`config.mk`:
```
export PLATFORM = asap7
export DESIGN_NAME = parity_adder_pipeline_flat
export DESIGN_NICKNAME = d
export VERILOG_FILES = /design/src/rtl/parity_pkg.sv /design/src/rtl/parity_adder_pipeline_if.sv /design/src/rtl/parity_reg_stage.sv /design/src/rtl/parity_adder_pipeline.sv /design/src/flat_wrapper.sv
export SDC_FILE = /design/constraint.sdc
export NUM_CORES = 1
export LEC_CHECK = 0
export BUFFER_PORTS_ARGS = -buffer_cell BUFx2_ASAP7_75t_R
export CORE_MARGIN = 1.2
export CORE_UTILIZATION = 53
export CORNER = BC
export DETAILED_ROUTE_END_ITERATION = 10
export GPL_TIMING_DRIVEN = 0
export PLACE_DENSITY_LB_ADDON = 0.2
export SYNTH_ARGS = -nofsm -noshare
export SYNTH_HDL_FRONTEND = slang
export SYNTH_SLANG_ARGS = --single-unit
```
`constraint.sdc`:
```
# times in ps, capacitances in fF
create_clock -name clk -period 250 [get_ports clk]
set_input_delay 37.5 -clock clk [delete_from_list [all_inputs] [get_ports clk]]
set_output_delay 37.5 -clock clk [all_outputs]
set_load 0.5 [all_outputs]
```
`src/rtl/parity_pkg.sv`:
```
// Shared definitions for the parity-protected adder pipeline: default sizes and the parity helper.
package parity_pkg;

   localparam int unsigned WORD_WIDTH_DEF = 4;
   localparam int unsigned LAYERS_DEF     = 4;
   localparam int unsigned CNT_WIDTH_DEF  = 8;
   localparam int unsigned PARITY_MAX_W   = 64;

   // Even parity: 1 when the word holds an odd number of ones, so word+bit is even.
   function automatic logic even_parity(input logic [PARITY_MAX_W-1:0] data);
      return ^data;
   endfunction

endpackage

```
`src/rtl/parity_adder_pipeline_if.sv`:
```
// Stream/alarm bundle between the adder pipeline and its driver.
interface parity_adder_pipeline_if
   import parity_pkg::*;
#(
   parameter int unsigned WORD_WIDTH = WORD_WIDTH_DEF,
   parameter int unsigned LAYERS     = LAYERS_DEF,
   parameter int unsigned CNT_WIDTH  = CNT_WIDTH_DEF
);
   logic                  in_valid;
   logic [WORD_WIDTH-1:0] input_vector;
   logic                  clear_alarm;
   logic                  out_valid;
   logic [WORD_WIDTH-1:0] sum;
   logic [LAYERS-1:0]     alarm_signals;
   logic                  alarm_any;
   logic [LAYERS-1:0]     alarm_sticky;
   logic [CNT_WIDTH-1:0]  err_count;

   modport master (
      output in_valid, input_vector, clear_alarm,
      input  out_valid, sum, alarm_signals, alarm_any, alarm_sticky, err_count
   );

   modport slave (
      input  in_valid, input_vector, clear_alarm,
      output out_valid, sum, alarm_signals, alarm_any, alarm_sticky, err_count
   );
endinterface

```
`src/rtl/parity_reg_stage.sv`:
```
// Data register with a companion even-parity bit; err_c flags a stored word/parity disagreement.
module parity_reg_stage
   import parity_pkg::*;
#(
   parameter int unsigned WORD_WIDTH = WORD_WIDTH_DEF
) (
   input  logic                  clk,
   input  logic                  rst_n,
   input  logic                  load,
   input  logic [WORD_WIDTH-1:0] din,
   output logic [WORD_WIDTH-1:0] dout,
   output logic                  err_c
);
   logic [WORD_WIDTH-1:0] memory;
   logic                  parity_reg;

   // Parity is taken from the incoming word so a later flip in memory is exposed.
   always_ff @(posedge clk or negedge rst_n) begin
      if (!rst_n) begin
         memory     <= '0;
         parity_reg <= 1'b0;
      end else if (load) begin
         memory     <= din;
         parity_reg <= even_parity(PARITY_MAX_W'(din));
      end
   end

   assign dout  = memory;
   assign err_c = even_parity(PARITY_MAX_W'(memory)) ^ parity_reg;
endmodule

```
`src/rtl/parity_adder_pipeline.sv`:
```
// LAYERS-deep pipelined adder chain (sum = (LAYERS+1)*x) with parity-checked stage registers.
// Build option ALARM_STICKY_EN adds latched per-layer alarms; otherwise alarm_sticky mirrors alarm_signals.
module parity_adder_pipeline
   import parity_pkg::*;
#(
   parameter int unsigned WORD_WIDTH = WORD_WIDTH_DEF,
   parameter int unsigned LAYERS     = LAYERS_DEF,
   parameter int unsigned CNT_WIDTH  = CNT_WIDTH_DEF
) (
   input logic                    clk,
   input logic                    rst_n,
   parity_adder_pipeline_if.slave bus
);
   localparam logic [CNT_WIDTH-1:0] CNT_MAX = '1;

   logic [LAYERS:0]                 v;
   logic [LAYERS:0][WORD_WIDTH-1:0] a;
   logic [LAYERS:0][WORD_WIDTH-1:0] b;
   logic [LAYERS-1:0]               err_a;
   logic [LAYERS-1:0]               err_b;
   logic [LAYERS-1:0]               alarm;
   logic                            alarm_any;
   logic [CNT_WIDTH-1:0]            err_cnt;

   assign v[0] = bus.in_valid;
   assign a[0] = bus.input_vector;
   assign b[0] = bus.input_vector;

   // Valid chain advances every cycle; bubbles travel as v=0.
   always_ff @(posedge clk or negedge rst_n) begin
      if (!rst_n) v[LAYERS:1] <= '0;
      else        v[LAYERS:1] <= v[LAYERS-1:0];
   end

   for (genvar k = 1; k <= LAYERS; k++) begin : g_layer
      logic [WORD_WIDTH-1:0] add_c;
      assign add_c = a[k-1] + b[k-1];

      parity_reg_stage #(.WORD_WIDTH(WORD_WIDTH)) u_a (
         .clk(clk), .rst_n(rst_n), .load(v[k-1]), .din(add_c),
         .dout(a[k]), .err_c(err_a[k-1])
      );

      parity_reg_stage #(.WORD_WIDTH(WORD_WIDTH)) u_b (
         .clk(clk), .rst_n(rst_n), .load(v[k-1]), .din(b[k-1]),
         .dout(b[k]), .err_c(err_b[k-1])
      );

      assign alarm[k-1] = v[k] & (err_a[k-1] | err_b[k-1]);
   end

   assign alarm_any = |alarm;

   // Saturating alarm-cycle counter; a fresh alarm overrides a same-cycle clear.
   always_ff @(posedge clk or negedge rst_n) begin
      if (!rst_n)                             err_cnt <= '0;
      else if (bus.clear_alarm)               err_cnt <= alarm_any ? CNT_WIDTH'(1) : '0;
      else if (alarm_any && err_cnt != CNT_MAX) err_cnt <= err_cnt + CNT_WIDTH'(1);
   end

`ifdef ALARM_STICKY_EN
   logic [LAYERS-1:0] sticky;

   always_ff @(posedge clk or negedge rst_n) begin
      if (!rst_n)               sticky <= '0;
      else if (bus.clear_alarm) sticky <= alarm;
      else                      sticky <= sticky | alarm;
   end

   assign bus.alarm_sticky = sticky;
`else
   assign bus.alarm_sticky = alarm;
`endif

   assign bus.out_valid     = v[LAYERS];
   assign bus.sum           = a[LAYERS];
   assign bus.alarm_signals = alarm;
   assign bus.alarm_any     = alarm_any;
   assign bus.err_count     = err_cnt;
endmodule
```
`src/flat_wrapper.sv`:
```
// flat-port wrapper written by rule: the top's interface ports become plain ports
module parity_adder_pipeline_flat import parity_pkg::*;
#(
   parameter int unsigned WORD_WIDTH = WORD_WIDTH_DEF,
   parameter int unsigned LAYERS     = LAYERS_DEF,
   parameter int unsigned CNT_WIDTH  = CNT_WIDTH_DEF
)
  (clk, rst_n, bus_in_valid, bus_input_vector, bus_clear_alarm, bus_out_valid, bus_sum, bus_alarm_signals, bus_alarm_any, bus_alarm_sticky, bus_err_count);
  parity_adder_pipeline_if #(.WORD_WIDTH(WORD_WIDTH), .LAYERS(LAYERS), .CNT_WIDTH(CNT_WIDTH)) bus_i ();
  input logic clk;
  input logic rst_n;
  input wire logic [$bits(bus_i.in_valid)-1:0] bus_in_valid;
  input wire logic [$bits(bus_i.input_vector)-1:0] bus_input_vector;
  input wire logic [$bits(bus_i.clear_alarm)-1:0] bus_clear_alarm;
  output wire logic [$bits(bus_i.out_valid)-1:0] bus_out_valid;
  output wire logic [$bits(bus_i.sum)-1:0] bus_sum;
  output wire logic [$bits(bus_i.alarm_signals)-1:0] bus_alarm_signals;
  output wire logic [$bits(bus_i.alarm_any)-1:0] bus_alarm_any;
  output wire logic [$bits(bus_i.alarm_sticky)-1:0] bus_alarm_sticky;
  output wire logic [$bits(bus_i.err_count)-1:0] bus_err_count;
  assign bus_i.in_valid = bus_in_valid;
  assign bus_i.input_vector = bus_input_vector;
  assign bus_i.clear_alarm = bus_clear_alarm;
  assign bus_out_valid = bus_i.out_valid;
  assign bus_sum = bus_i.sum;
  assign bus_alarm_signals = bus_i.alarm_signals;
  assign bus_alarm_any = bus_i.alarm_any;
  assign bus_alarm_sticky = bus_i.alarm_sticky;
  assign bus_err_count = bus_i.err_count;
  parity_adder_pipeline #(.WORD_WIDTH(WORD_WIDTH), .LAYERS(LAYERS), .CNT_WIDTH(CNT_WIDTH)) u_core (.clk(clk), .rst_n(rst_n), .bus(bus_i));
endmodule
```
==> results.md, run 1 <==
Synth:
- The average cell area after synthesis is around 0.15 um2.
- The share of flip-flops with an asynchronous set or reset after synthesis is between 90% and 100%.
- Sequential cells were found to cover 45.2% of the synthesized design area.
- The top-area cell type share of the netlist area is a little under half.
- The cell area after technology mapping is 37.8 um2.
- The largest total area in the synthesized netlist belongs to DFFASRHQNx1_ASAP7_75t_R.
- Ranked by instance count, the synthesized netlist is headed by 45 x DFFASRHQNx1_ASAP7_75t_R, 34 x XNOR2x2_ASAP7_75t_R, 31 x INVx1_ASAP7_75t_R.
- The total of flip-flops plus latches after synthesis is 45.
- The number of synthesis warnings is 1.
- Among all cell types in the netlist, the one instantiated most often is DFFASRHQNx1_ASAP7_75t_R.
- In the synthesized netlist the dominant register cell turns out to be DFFASRHQNx1_ASAP7_75t_R.
- By area the synthesized netlist is led by DFFASRHQNx1_ASAP7_75t_R 45%, XNOR2x2_ASAP7_75t_R 14%, OA21x2_ASAP7_75t_R 5.7%.
- Counting every instance in the synthesized netlist gives 247.
- In this run, distinct cell masters in the synthesized netlist total 26.

Outcome:
- The checks that failed: setup timing.
- The run finished, with violations left.

Worst setup path:
- The cell family with the largest share of critical-path delay is XOR/XNOR gates.
- Traced cell by cell, the critical path runs through XNOR2x2 > XNOR2x2 > XNOR2x2 > OA21x2 > OR4x2 > BUFx6f.
- In this design, the stage delay of the slowest critical-path cell is around 48 ps.
- STA classifies the critical path startpoint as a flip-flop.
- For the worst setup path, the data arrival time is 231 ps.
- Data on the critical path is required at its endpoint by 213 ps.
- The cell with the largest stage delay on the worst path is DFFASRHQNx1_ASAP7_75t_R.
- STA classifies the critical path endpoint as an output port.
- The critical path buffer and inverter count is 1.
- Counting stages on the worst path, the most repeated cell is XNOR2x2_ASAP7_75t_R.
- The worst setup path is of the reg -> out kind.
- Counting cells, the worst reg-to-reg path comes to 9.
- In this run the worst path has a maximum fanout of 3.
- The number of gates on the worst path with buffers counted is 6.

Final layout:
- The number of inserted filler cells in the final layout is 370.
- The final standard cell utilization of the core is 67.9%.
- The register with the most flip-flops in the layout has 16 of them.
- 0 antenna diodes ended up in the layout.
- For this run, the number of standard cells in the final layout without fillers is 406.
- Cells with a size suffix above 1 make up about 45% of the layout.
- The net count of the finished layout is 358.
- The area added between synthesis and finish is 21.8%.
- The post-layout instance area is ~46 um2.

Detailed routing:
- For this block, the via count after detailed routing is between 2000 and 2500.
- The pre-antenna-repair detailed-routing pass consisted of 2 iterations.
- In the routed layout, each cell is associated on average with a via count of 5.72.
- For this block, the initial DRC count from the detailed router was 44.
- The routed length per instance is around 1.4 um.
- The final antenna-violating net count is 0.
- The count of unresolved DRC violations after routing is 0.
- The total wire length is 560 um.

Placed design:
- At the end of routability-driven placement, the weighted congestion stood at 0.561.
- After legalization and detailed placement, the total HPWL measured 423 um.
- The area of placed instances is 43.6 um2.
- The count of buffers inserted at the top-level ports is 29.
- The number of placed instances, taps included, is 380.
- Timing analysis after detailed placement gives a worst setup slack of -18.6 ps.

Global route:
- The overall fraction of global-route tracks in use is 6.06%.
- Entering global routing, the biggest net connects 46 pins.
- The first global-routing pass estimated 961 um of wire.
- For this run the aggregate overflow at the end of global routing stands at 0.
- The via count of the first global-routing pass is 2185.

Clock tree:
- TritonCTS built the clock tree.
- The clock tree root driver cell is BUFx2_ASAP7_75t_R.
- The number of sinks driven by the clock tree is between 40 and 50.
- The H-tree depth reported by CTS is 2.
- No sink is reached through more buffers than the 2 on the longest clock path.
- The clock reaches the later pin of the worst-skew pair after 40 ps.
- The CTS buffer count is 5.
- Clock-pin slew was measured on the worst setup and hold paths at between 20 and 30 ps.

Die:
- The core region is 67.8 um2.
- The floorplan step set the die width to 10.8 um.
- The starting density of the core is 55.7%.
- The area enclosed by the die boundary is about 120 um2.
- The number of placement rows is 30.
- The number of placed I/O pins is 30.
- The floorplan step set the die height to 10.8 um.

Power:
- The power density of the placed cells is between 20000 and 25000 nW/um2.
- The peak supply drop is 4.93 mV.
- The overall power of the completed layout is 1.15 mW.
- The relative contribution of sequential cells to total power is 31.1%.
- In this run switching power makes up 32.1% of total power.
- The switching power of the nets is 0.369 mW.
- The fraction of power consumed by combinational cells is 57.1%.
- The clock power share is approximately an eighth.
- In this run the static leakage power is approximately 25 nW.
- The internal portion of the total power is 0.780 mW.

STA:
- The max-slew violation total from the final report is 0.
- The largest clock skew in the final design is 3.35 ps.
- The time the worst path needs with I/O delays and setup is 269 ps.
- Setup repair after global routing could not meet its margin everywhere.
- The peak clock frequency supported by timing is 3720 MHz.
- The number of hold-slack violations in the final timing report is 0.
- The worst path uses 108% of the clock period.
- The worst relative slew slack is 53.3%.
- The final worst slack is -18.8 ps.
- Setup violations remaining at the end of the flow were counted as 7.
- For the pin with the worst max-slew slack, the measured transition is roughly 150 ps.

Run:
- The count of max-cap constraint violations is 0.

Min path:
- The worst hold path depth is 2.
- The classification of the worst-slack hold path is in -> reg.
[metal layers]
metal | global-route usage [%] | vias up | routed length, um
M7 | 0 | - | 0
M6 | 0 | 0 | 0
M5 | 2.27 | 0 | 22
M4 | 1.89 | 25 | 39
M3 | 13.3 | 94 | 309
M2 | 11.9 | 1293 | 188
M1 | - | 909 | -
[cell usage in the layout, fill, tap and decap left out, types with 9 or more instances in the layout]
cell / Yosys / final
AND2x2_ASAP7_75t_R: 9 / 9
AO21x1_ASAP7_75t_R: 15 / 15
AOI21x1_ASAP7_75t_R: 10 / 10
BUFx2_ASAP7_75t_R: 13 / 43
BUFx3_ASAP7_75t_R: 0 / 24
DFFASRHQNx1_ASAP7_75t_R: 45 / 45
INVx1_ASAP7_75t_R: 31 / 31
NAND2x1_ASAP7_75t_R: 24 / 21
OA21x2_ASAP7_75t_R: 21 / 21
TIEHIx1_ASAP7_75t_R: 1 / 45
XNOR2x2_ASAP7_75t_R: 34 / 34
[logic make-up after synthesis]
family,after synthesis,share of synthesized area (%)
AND/OR/NAND/NOR,60,14.6
AO/OA/AOI/OAI,50,13.5
flip-flops,45,45.2
adder cells (fa/ha/maj),3,1.62
other,1,0.116
XOR/XNOR,42,17.9
buffers and inverters,46,7.18
[stage by stage]
stage | hold slack, ps | setup TNS [ps]
final | 5.85 | -43.6
after global routing | 2.31 | -99.3
after CTS | 2.16 | -107
after detailed placement | 39.4 | -81.8
after global placement | 39.4 | -74.4
after floorplan | 20.6 | -6.13
[final timing paths]
| kind | from | endpoint | slack [ps] |
|---|---|---|---|
| min | bus_in_valid | u_core.v[1] | 6 |
| max reg2reg | u_core.g_layer[4].u_a.dout[1] | u_core.bus.err_count[6] | -7 |
| max | u_core.g_layer[4].u_a.dout[1] | bus_alarm_any | -19 |
| min reg2reg | u_core.bus.err_count[7] | u_core.bus.err_count[7] | 42 |
| max in group asynchronous | rst_n | u_core.g_layer[4].u_a.dout[1] | 198 |
| min in group asynchronous | rst_n | u_core.g_layer[1].u_b.parity_reg | 17 |
[area by class of cell]
cell class / count / area (um2) / share of cell area (%)
well taps: 60 / 1.75 / 3.80
repair buffers: 52 / 4.27 / 9.28
clock buffers: 6 / 0.598 / 1.30
tie cells: 45 / 1.97 / 4.28
inverters: 31 / 1.36 / 2.95
flip-flops and latches: 45 / 17.1 / 37.1
plain buffers: 12 / 0.889 / 1.93
multi-input cells: 155 / 18.1 / 39.4
[power by group through the flow]
| stage | Combinational, mW | Sequential (mW) | Clock, mW |
|---|---|---|---|
| 2_1_floorplan | 0.524 | 0.366 | 0 |
| 3_3_place_gp | 0.608 | 0.373 | 0 |
| 3_5_place_dp | 0.612 | 0.374 | 0 |
| 4_1_cts | 0.646 | 0.359 | 0.136 |
| 5_1_grt | 0.686 | 0.363 | 0.144 |
| 6_report | 0.657 | 0.358 | 0.135 |
[timing repair]
| item | CTS | global route |
|---|---|---|
| pin swaps | 4 | 15 |
| endpoints found under the hold margin | 1 | 1 |
| setup buffers | 13 | 7 |
| hold buffers | 1 | 1 |
| gates resized for setup | 2 | 10 |
| gates cloned | 0 | 1 |
| setup endpoints to repair | 13 | 13 |
Note: power is estimated with default switching activity, not from simulation.
==> run 2: changes to the inputs <==
Settings changed: RECOVER_POWER from default to 100.
==> run 2 against run 1 <==
The flow still finishes with violations (setup timing). Cell area fell by 0.22%. Clock power about the same. Fmax is 0.25% higher. Critical endpoint unchanged. Largest power group unchanged. Highest routed layer unchanged.
==> results.md, run 2 (same netlist as run 1, synthesis figures left out) <==
Clock tree:
- The source-to-sink clock delay at the later pin of the worst-skew pair was 40 ps (about the same).
- The number of sinks driven by the clock tree is 45 (unchanged).
- The largest buffer count on any clock path was 2 (unchanged).
- The clock transition at the registers of the reported paths is 27 ps (about the same).
- The clock tree root driver cell is BUFx2_ASAP7_75t_R (unchanged).
- The TritonCTS clock tree was done (unchanged).
- The CTS buffer count is 5 (unchanged).
- The H-tree depth reported by CTS came to 2 (unchanged).

STA:
- The final worst slack is -18.1 ps (was -18.8 ps).
- RSZ-0062 raised after global routing: true (unchanged).
- The number of hold-slack violations in the final timing report is 0 (unchanged).
- The largest clock skew in the final design was 3.60 ps (was 3.35 ps).
- The peak clock frequency supported by timing is 3730 MHz (was 3720 MHz).
- The period utilization was 107% (was 108%).
- The worst relative slew slack is 53.2% (was 53.3%).
- The total setup violations reported at the end of the flow is 6 (was 7).
- The max-slew violation total from the final report is 0 (unchanged).
- The time the worst path needs with I/O delays and setup is 268 ps (was 269 ps).
- The measured slew at the worst slew-check pin is 150 ps (was 149 ps).

Global route:
- The overall fraction of global-route tracks in use is 6.06% (unchanged).
- The global-route wire length before repair is 961 um (unchanged).
- The largest net degree at the start of global routing is 46 (unchanged).
- The via count of the first global-routing pass was 2185 (unchanged).
- The remaining global-route overflow is 0 (unchanged).

Power:
- The peak supply drop came to 4.92 mV (was 4.93 mV).
- The leakage component of the power is 25.3 nW (was 25.4 nW).
- The power density of the placed cells was 25000 nW/um2 (about the same).

Detailed routing:
- The count of unresolved DRC violations after routing came to 0 (unchanged).
- The number of iterations in the first detailed-routing pass was 2 (unchanged).
- The total wire length is 559 um (was 560 um).
- The detail-routed via count per cell is 5.71 (was 5.72).
- The final antenna-violating net count came to 0 (unchanged).
- The routed length per instance was 1.38 um (about the same).
- The count of routing violations after the opening detailed-route iteration was 50 (was 44).
- The detailed-route via count came to 2317 (was 2321).

Worst setup path:
- The launching point of the worst reg2reg path is u_core.g_layer[4].u_a.dout[1] (unchanged).
- The minimum setup slack among reg-to-reg paths is -6 ps (was -7 ps).
- The logic depth of the worst register-to-register path is 9 (unchanged).
- The data arrival time of the critical path is 231 ps (about the same).
- The launching instance or port of the critical path is u_core.g_layer[4].u_a.dout[1] (unchanged).
- The data required time at the worst endpoint is 213 ps (about the same).
- The timing endpoint of the critical path is bus_alarm_any (unchanged).
- The kind of start point of the critical path is a flip-flop (unchanged).
- The critical register-to-register path endpoint is u_core.bus.err_count[6] (unchanged).
- The largest fanout of any net on the critical path came to 3 (unchanged).
- The element type at the critical path end is an output port (unchanged).
- The class of the most critical setup path is reg -> out (unchanged).

Placed design:
- The total half-perimeter wirelength after legalization and detailed placement came to 423 um (unchanged).
- The area of placed instances was 43.6 um2 (unchanged).
- The count of buffers inserted at the top-level ports was 29 (unchanged).
- The global placer's final weighted congestion is 0.561 (unchanged).

Final layout:
- The layout cell share with drive strength beyond 1 was 45.4% (unchanged).
- The most common library cell in the layout ignoring fill and taps is BUFx2_ASAP7_75t_R.
- The area added between synthesis and finish is 21.6% (was 21.8%).
- Most frequent cells in the layout: 50 x BUFx2_ASAP7_75t_R, 45 x DFFASRHQNx1_ASAP7_75t_R, 45 x TIEHIx1_ASAP7_75t_R, 34 x XNOR2x2_ASAP7_75t_R, 31 x INVx1_ASAP7_75t_R (was 45 x DFFASRHQNx1_ASAP7_75t_R, 45 x TIEHIx1_ASAP7_75t_R, 43 x BUFx2_ASAP7_75t_R, 34 x XNOR2x2_ASAP7_75t_R, 31 x INVx1_ASAP7_75t_R).
- The number of inserted filler cells in the final layout was 373 (was 370).
- The post-layout instance area is 45.9 um2 (was 46.0 um2).
- The number of antenna cells inserted is 0 (unchanged).
- The final standard cell utilization of the core is 67.7% (was 67.9%).
- The net count of the finished layout is 358 (unchanged).
- The flip-flop count of the largest register, all copies and words added is 16 (unchanged).

Die:
- The number of placement rows is 30 (unchanged).
- The starting density of the core is 55.7% (unchanged).
- The number of placed I/O pins is 30 (unchanged).
- The die extent in y is 10.8 um (unchanged).
- The core region area came to 67.8 um2 (unchanged).
- The die extent in x is 10.8 um (unchanged).
- The area enclosed by the die boundary came to 118 um2 (unchanged).

Min path:
- The classification of the worst-slack hold path is in -> reg (unchanged).

Run:
- The count of max-cap constraint violations is 0 (unchanged).

Outcome:
- Violated checks: setup timing (unchanged).
- Status: finished, violations left (unchanged).
run 2: changes by cell type in the layout (fill, tap and decap cells not counted):
| cell | before | now |
|---|---|---|
| BUFx3_ASAP7_75t_R | 24 | 17 |
| BUFx2_ASAP7_75t_R | 43 | 50 |
run 2: through the flow:
stage	power, mW	cells	setup TNS, ps	hold WS (ps)	setup WS [ps]
CTS	1.14	398	-107	2.16	-34.5
global placement	0.981	380	-74.4	39.4	-18.1
floorplan	0.890	291	-6.13	20.6	-1.34
finish	1.15	406	-38.9	5.59	-18.1
global route	1.19	406	-97.2	2.31	-25.9
detailed placement	0.987	380	-81.8	39.4	-18.6
run 2: per-layer routing:
layer  vias up  global-route usage (%)  wire (um)
M7           -                       0          0
M6           0                       0          0
M5           0                    2.27         22
M4          26                    1.89         38
M3          93                    13.3        309
M2        1289                    11.9        189
M1         909                       -          -
run 2: how the worst min path moves through the flow:
stage | slack (ps) | depth (start not counted) | end | start
2_1_floorplan | 21 | 0 | u_core.bus.err_count[0] | rst_n
3_3_place_gp | 39 | 1 | u_core.v[1] | bus_in_valid
3_5_place_dp | 39 | 1 | u_core.v[1] | bus_in_valid
4_1_cts | 2 | 2 | u_core.bus.err_count[7] | bus_clear_alarm
5_1_grt | 2 | 2 | u_core.v[1] | bus_in_valid
6_report | 6 | 2 | u_core.v[1] | bus_in_valid
run 2: cell type report:
type	instances	area, um2	share of cell area, %
plain buffers	12	0.889	1.94
clock buffers	6	0.598	1.30
inverters	31	1.36	2.95
multi-input cells	155	18.1	39.5
flip-flops and latches	45	17.1	37.1
well taps	60	1.75	3.81
tie cells	45	1.97	4.29
repair buffers	52	4.17	9.08
run 2: repair_timing:
action | 4_1_cts | 5_1_grt
pin swaps | 4 | 15
setup buffers | 13 | 7
setup endpoints to repair | 13 | 13
gates cloned | 0 | 1
resized for setup | 2 | 10
hold buffers | 1 | 1
endpoints found under the hold margin | 1 | 1
run 2: where the power goes:
part	switching, mW	internal (mW)
Clock	0.0804	0.0543
Combinational	0.238	0.416
Sequential	0.0508	0.307
Total	0.369	0.777
run 2: critical path: stages, from the launching register on:
cell,delay [ps]
DFFASRHQNx1_ASAP7_75t_R,47
XNOR2x2_ASAP7_75t_R,28
XNOR2x2_ASAP7_75t_R,21
XNOR2x2_ASAP7_75t_R,25
OA21x2_ASAP7_75t_R,19
OR4x2_ASAP7_75t_R,36
BUFx6f_ASAP7_75t_R,14
==> run 3: changes to the inputs <==
Settings changed: BUFFER_PORTS_ARGS -buffer_cell BUFx2_ASAP7_75t_R to -buffer_cell BUFx3_ASAP7_75t_R, SETUP_SLACK_MARGIN from default to 40.0, SLEW_MARGIN from default to 20.
==> run 3 against run 2 <==
The flow still finishes with violations (setup timing). Cell area is 2.1% higher. First-iteration DRC count is 44% lower. Clock skew is 0.55 ps higher. Die area stayed put. Largest cell class unchanged. Highest routed layer unchanged.
==> results.md, run 3 (same netlist as run 1, synthesis figures left out) <==
Power:
- The overall power of the completed layout is 1.19 mW (was 1.15 mW).
- The leakage component of the power came to 26.1 nW (was 25.3 nW).
- The peak supply drop is 5.84 mV (was 4.92 mV).
- The power density of the placed cells is 25500 nW/um2 (was 25000 nW/um2).

Placed design:
- The count of buffers inserted at the top-level ports is 29 (unchanged).
- The global placer's final weighted congestion is 0.561 (about the same).
- The total half-perimeter wirelength after legalization and detailed placement was 427 um (was 423 um).

Global route:
- The largest net degree at the start of global routing is 46 (unchanged).
- The overall fraction of global-route tracks in use is 6.35% (was 6.06%).
- The remaining global-route overflow is 0 (unchanged).
- The via count of the first global-routing pass is 2358 (was 2185).
- The global-route wire length before repair is 1.00 mm (was 961 um).

STA:
- The worst relative slew slack is 51.1% (was 53.2%).
- The time the worst path needs with I/O delays and setup came to 292 ps (was 268 ps).
- The measured slew at the worst slew-check pin is 157 ps (was 150 ps).
- The final worst slack is -41.7 ps (was -18.1 ps).
- The period utilization was 117% (was 107%).
- The peak clock frequency supported by timing came to 3430 MHz (was 3730 MHz).
- The number of hold-slack violations in the final timing report is 0 (unchanged).
- The max-slew violation total from the final report was 0 (unchanged).
- The final setup TNS is -205 ps (was -38.9 ps).
- The total setup violations reported at the end of the flow is 10 (was 6).
- The largest clock skew in the final design is 4.15 ps (was 3.60 ps).
- RSZ-0062 raised after global routing: true (unchanged).

Detailed routing:
- The sum of routed wire segments on M2 is 202 um (was 189 um).
- The count of routing violations after the opening detailed-route iteration is 28 (was 50).
- The final antenna-violating net count is 0 (unchanged).
- The number of iterations in the first detailed-routing pass was 2 (unchanged).
- The detailed-route via count is 2349 (was 2317).
- The count of unresolved DRC violations after routing is 0 (unchanged).
- The M4 wirelength from detailed routing is 33 um (was 38 um).
- The highest layer used for signal routing is M5 (unchanged).
- The total wire length is 579 um (was 559 um).
- The detail-routed via count per cell is 5.67 (was 5.71).
- The routed length per instance came to 1.40 um (was 1.38 um).
- The amount of wire on M3 after detailed routing was 321 um (was 309 um).

Worst setup path:
- The class of the most critical setup path was reg -> out (unchanged).
- The data arrival time of the critical path is 254 ps (was 231 ps).
- The element type at the critical path end is an output port (unchanged).
- The largest fanout of any net on the critical path is 3 (unchanged).
- The kind of start point of the critical path was a flip-flop (unchanged).
- The data required time at the worst endpoint came to 213 ps (about the same).

Clock tree:
- The clock tree root driver cell is BUFx2_ASAP7_75t_R (unchanged).
- The TritonCTS clock tree is done (unchanged).
- The CTS buffer count is 5 (unchanged).
- The source-to-sink clock delay at the later pin of the worst-skew pair is 41 ps (was 40 ps).
- The clock transition at the registers of the reported paths was 31 ps (was 27 ps).
- The largest buffer count on any clock path was 2 (unchanged).
- The H-tree depth reported by CTS came to 2 (unchanged).
- The number of sinks driven by the clock tree was 45 (unchanged).

Die:
- The number of placement rows is 30 (unchanged).
- The core region area was 67.8 um2 (unchanged).
- The number of placed I/O pins was 30 (unchanged).
- The die extent in y is 10.8 um (unchanged).
- The starting density of the core is 55.7% (unchanged).
- The area enclosed by the die boundary is 118 um2 (unchanged).
- The die extent in x was 10.8 um (unchanged).

Final layout:
- The area taken by multi-input logic gates came to 18.0 um2 (was 18.1 um2).
- The net count of the finished layout came to 364 (was 358).
- The area added between synthesis and finish is 24.1% (was 21.6%).
- The number of inserted filler cells in the final layout is 370 (was 373).
- The total area of sequential cells is 17.1 um2 (unchanged).
- The flip-flop count of the largest register, all copies and words added is 16 (unchanged).
- The number of antenna cells inserted is 0 (unchanged).
- Most frequent cells in the layout: 45 x DFFASRHQNx1_ASAP7_75t_R, 45 x TIEHIx1_ASAP7_75t_R, 43 x BUFx3_ASAP7_75t_R, 34 x XNOR2x2_ASAP7_75t_R, 30 x BUFx2_ASAP7_75t_R (was 50 x BUFx2_ASAP7_75t_R, 45 x DFFASRHQNx1_ASAP7_75t_R, 45 x TIEHIx1_ASAP7_75t_R, 34 x XNOR2x2_ASAP7_75t_R, 31 x INVx1_ASAP7_75t_R).
- The layout cell share with drive strength beyond 1 is 46.3% (was 45.4%).

Outcome:
- Status: finished, violations left (unchanged).
- Violated checks: setup timing (unchanged).

Run:
- The count of max-cap constraint violations was 0 (unchanged).

Min path:
- The classification of the worst-slack hold path is in -> reg (unchanged).
==> run 3: changes by cell type in the layout (fill, tap and decap cells not counted) <==
cell / previous run / this run
INVx3_ASAP7_75t_R: 0 / 2
BUFx12_ASAP7_75t_R: 1 / 0
BUFx3_ASAP7_75t_R: 17 / 43
BUFx8_ASAP7_75t_R: 0 / 1
INVx2_ASAP7_75t_R: 0 / 1
BUFx2_ASAP7_75t_R: 50 / 30
INVx1_ASAP7_75t_R: 31 / 29
NAND2x2_ASAP7_75t_R: 5 / 2
BUFx12f_ASAP7_75t_R: 0 / 1
NAND2x1_ASAP7_75t_R: 21 / 24
==> run 3: final timing paths <==
path | start | to | slack, ps | depth (start not counted)
setup / recovery | u_core.g_layer[1].u_b.dout[1] | bus_alarm_any | -42 | 8
hold / removal | bus_in_valid | u_core.v[1] | 5 | 2
setup reg to reg | u_core.g_layer[1].u_b.dout[0] | u_core.bus.err_count[6] | -21 | 10
hold reg to reg | u_core.bus.err_count[7] | u_core.bus.err_count[7] | 42 | 1
max in group asynchronous | rst_n | u_core.bus.err_count[1] | 197 | 1
min in group asynchronous | rst_n | u_core.g_layer[1].u_b.parity_reg | 13 | 1
==> run 3: where the power goes <==
group / internal (mW) / total, mW / switching, mW
Combinational: 0.458 / 0.698 / 0.240
Clock: 0.0526 / 0.139 / 0.0863
Sequential: 0.307 / 0.358 / 0.0509
Total: 0.817 / 1.19 / 0.378
==> run 3: critical path, cell delays in order (launching register included) <==
cell and delay [ps]:
DFFASRHQNx1_ASAP7_75t_R 49, XOR2x2_ASAP7_75t_R 25, XNOR2x1_ASAP7_75t_R 18, OR3x1_ASAP7_75t_R 21, OA211x2_ASAP7_75t_R 26, BUFx6f_ASAP7_75t_R 13
OR4x2_ASAP7_75t_R 33, BUFx12f_ASAP7_75t_R 15, BUFx3_ASAP7_75t_R 11
==> run 3: layout make-up <==
| cell class | count | share of cell area, % |
|---|---|---|
| multi-input cells | 155 | 38.3 |
| inverters | 31 | 2.99 |
| tie cells | 45 | 4.20 |
| repair buffers | 55 | 9.98 |
| well taps | 60 | 3.73 |
| clock inverters | 1 | 0.155 |
| plain buffers | 15 | 2.95 |
| clock buffers | 7 | 1.31 |
| flip-flops and latches | 45 | 36.4 |
==> run 3: repair_timing <==
action | in CTS | in global routing
setup buffers | 19 | 5
hold endpoints to repair | 2 | 0
hold buffers | 2 | 0
resized for setup | 3 | 2
endpoints found under the setup margin | 19 | 20
pin swaps | 9 | 9
gates cloned | 0 | 0
==> run 3: routing by layer <==
metal	vias to the layer above	track usage [%]
M1	923	-
M2	1307	12.0
M3	97	14.3
M4	22	2.19
M5	0	2.24
M6	0	0
M7	-	0
==> run 3: metrics by stage <==
stage | utilization [%] | cell area [um2] | setup slack [ps] | hold slack [ps] | instances
after floorplan | - | 39.7 | -1.34 | 20.6 | 291
after global placement | 64.9 | 44.0 | -17.8 | 38.3 | 380
after detailed placement | 64.9 | 44.0 | -18.9 | 38.5 | 380
after CTS | 68.7 | 46.6 | -45.9 | 3.94 | 409
after global routing | 69.2 | 46.9 | -49.7 | 2.62 | 414
final | 69.2 | 46.9 | -41.7 | 4.75 | 414
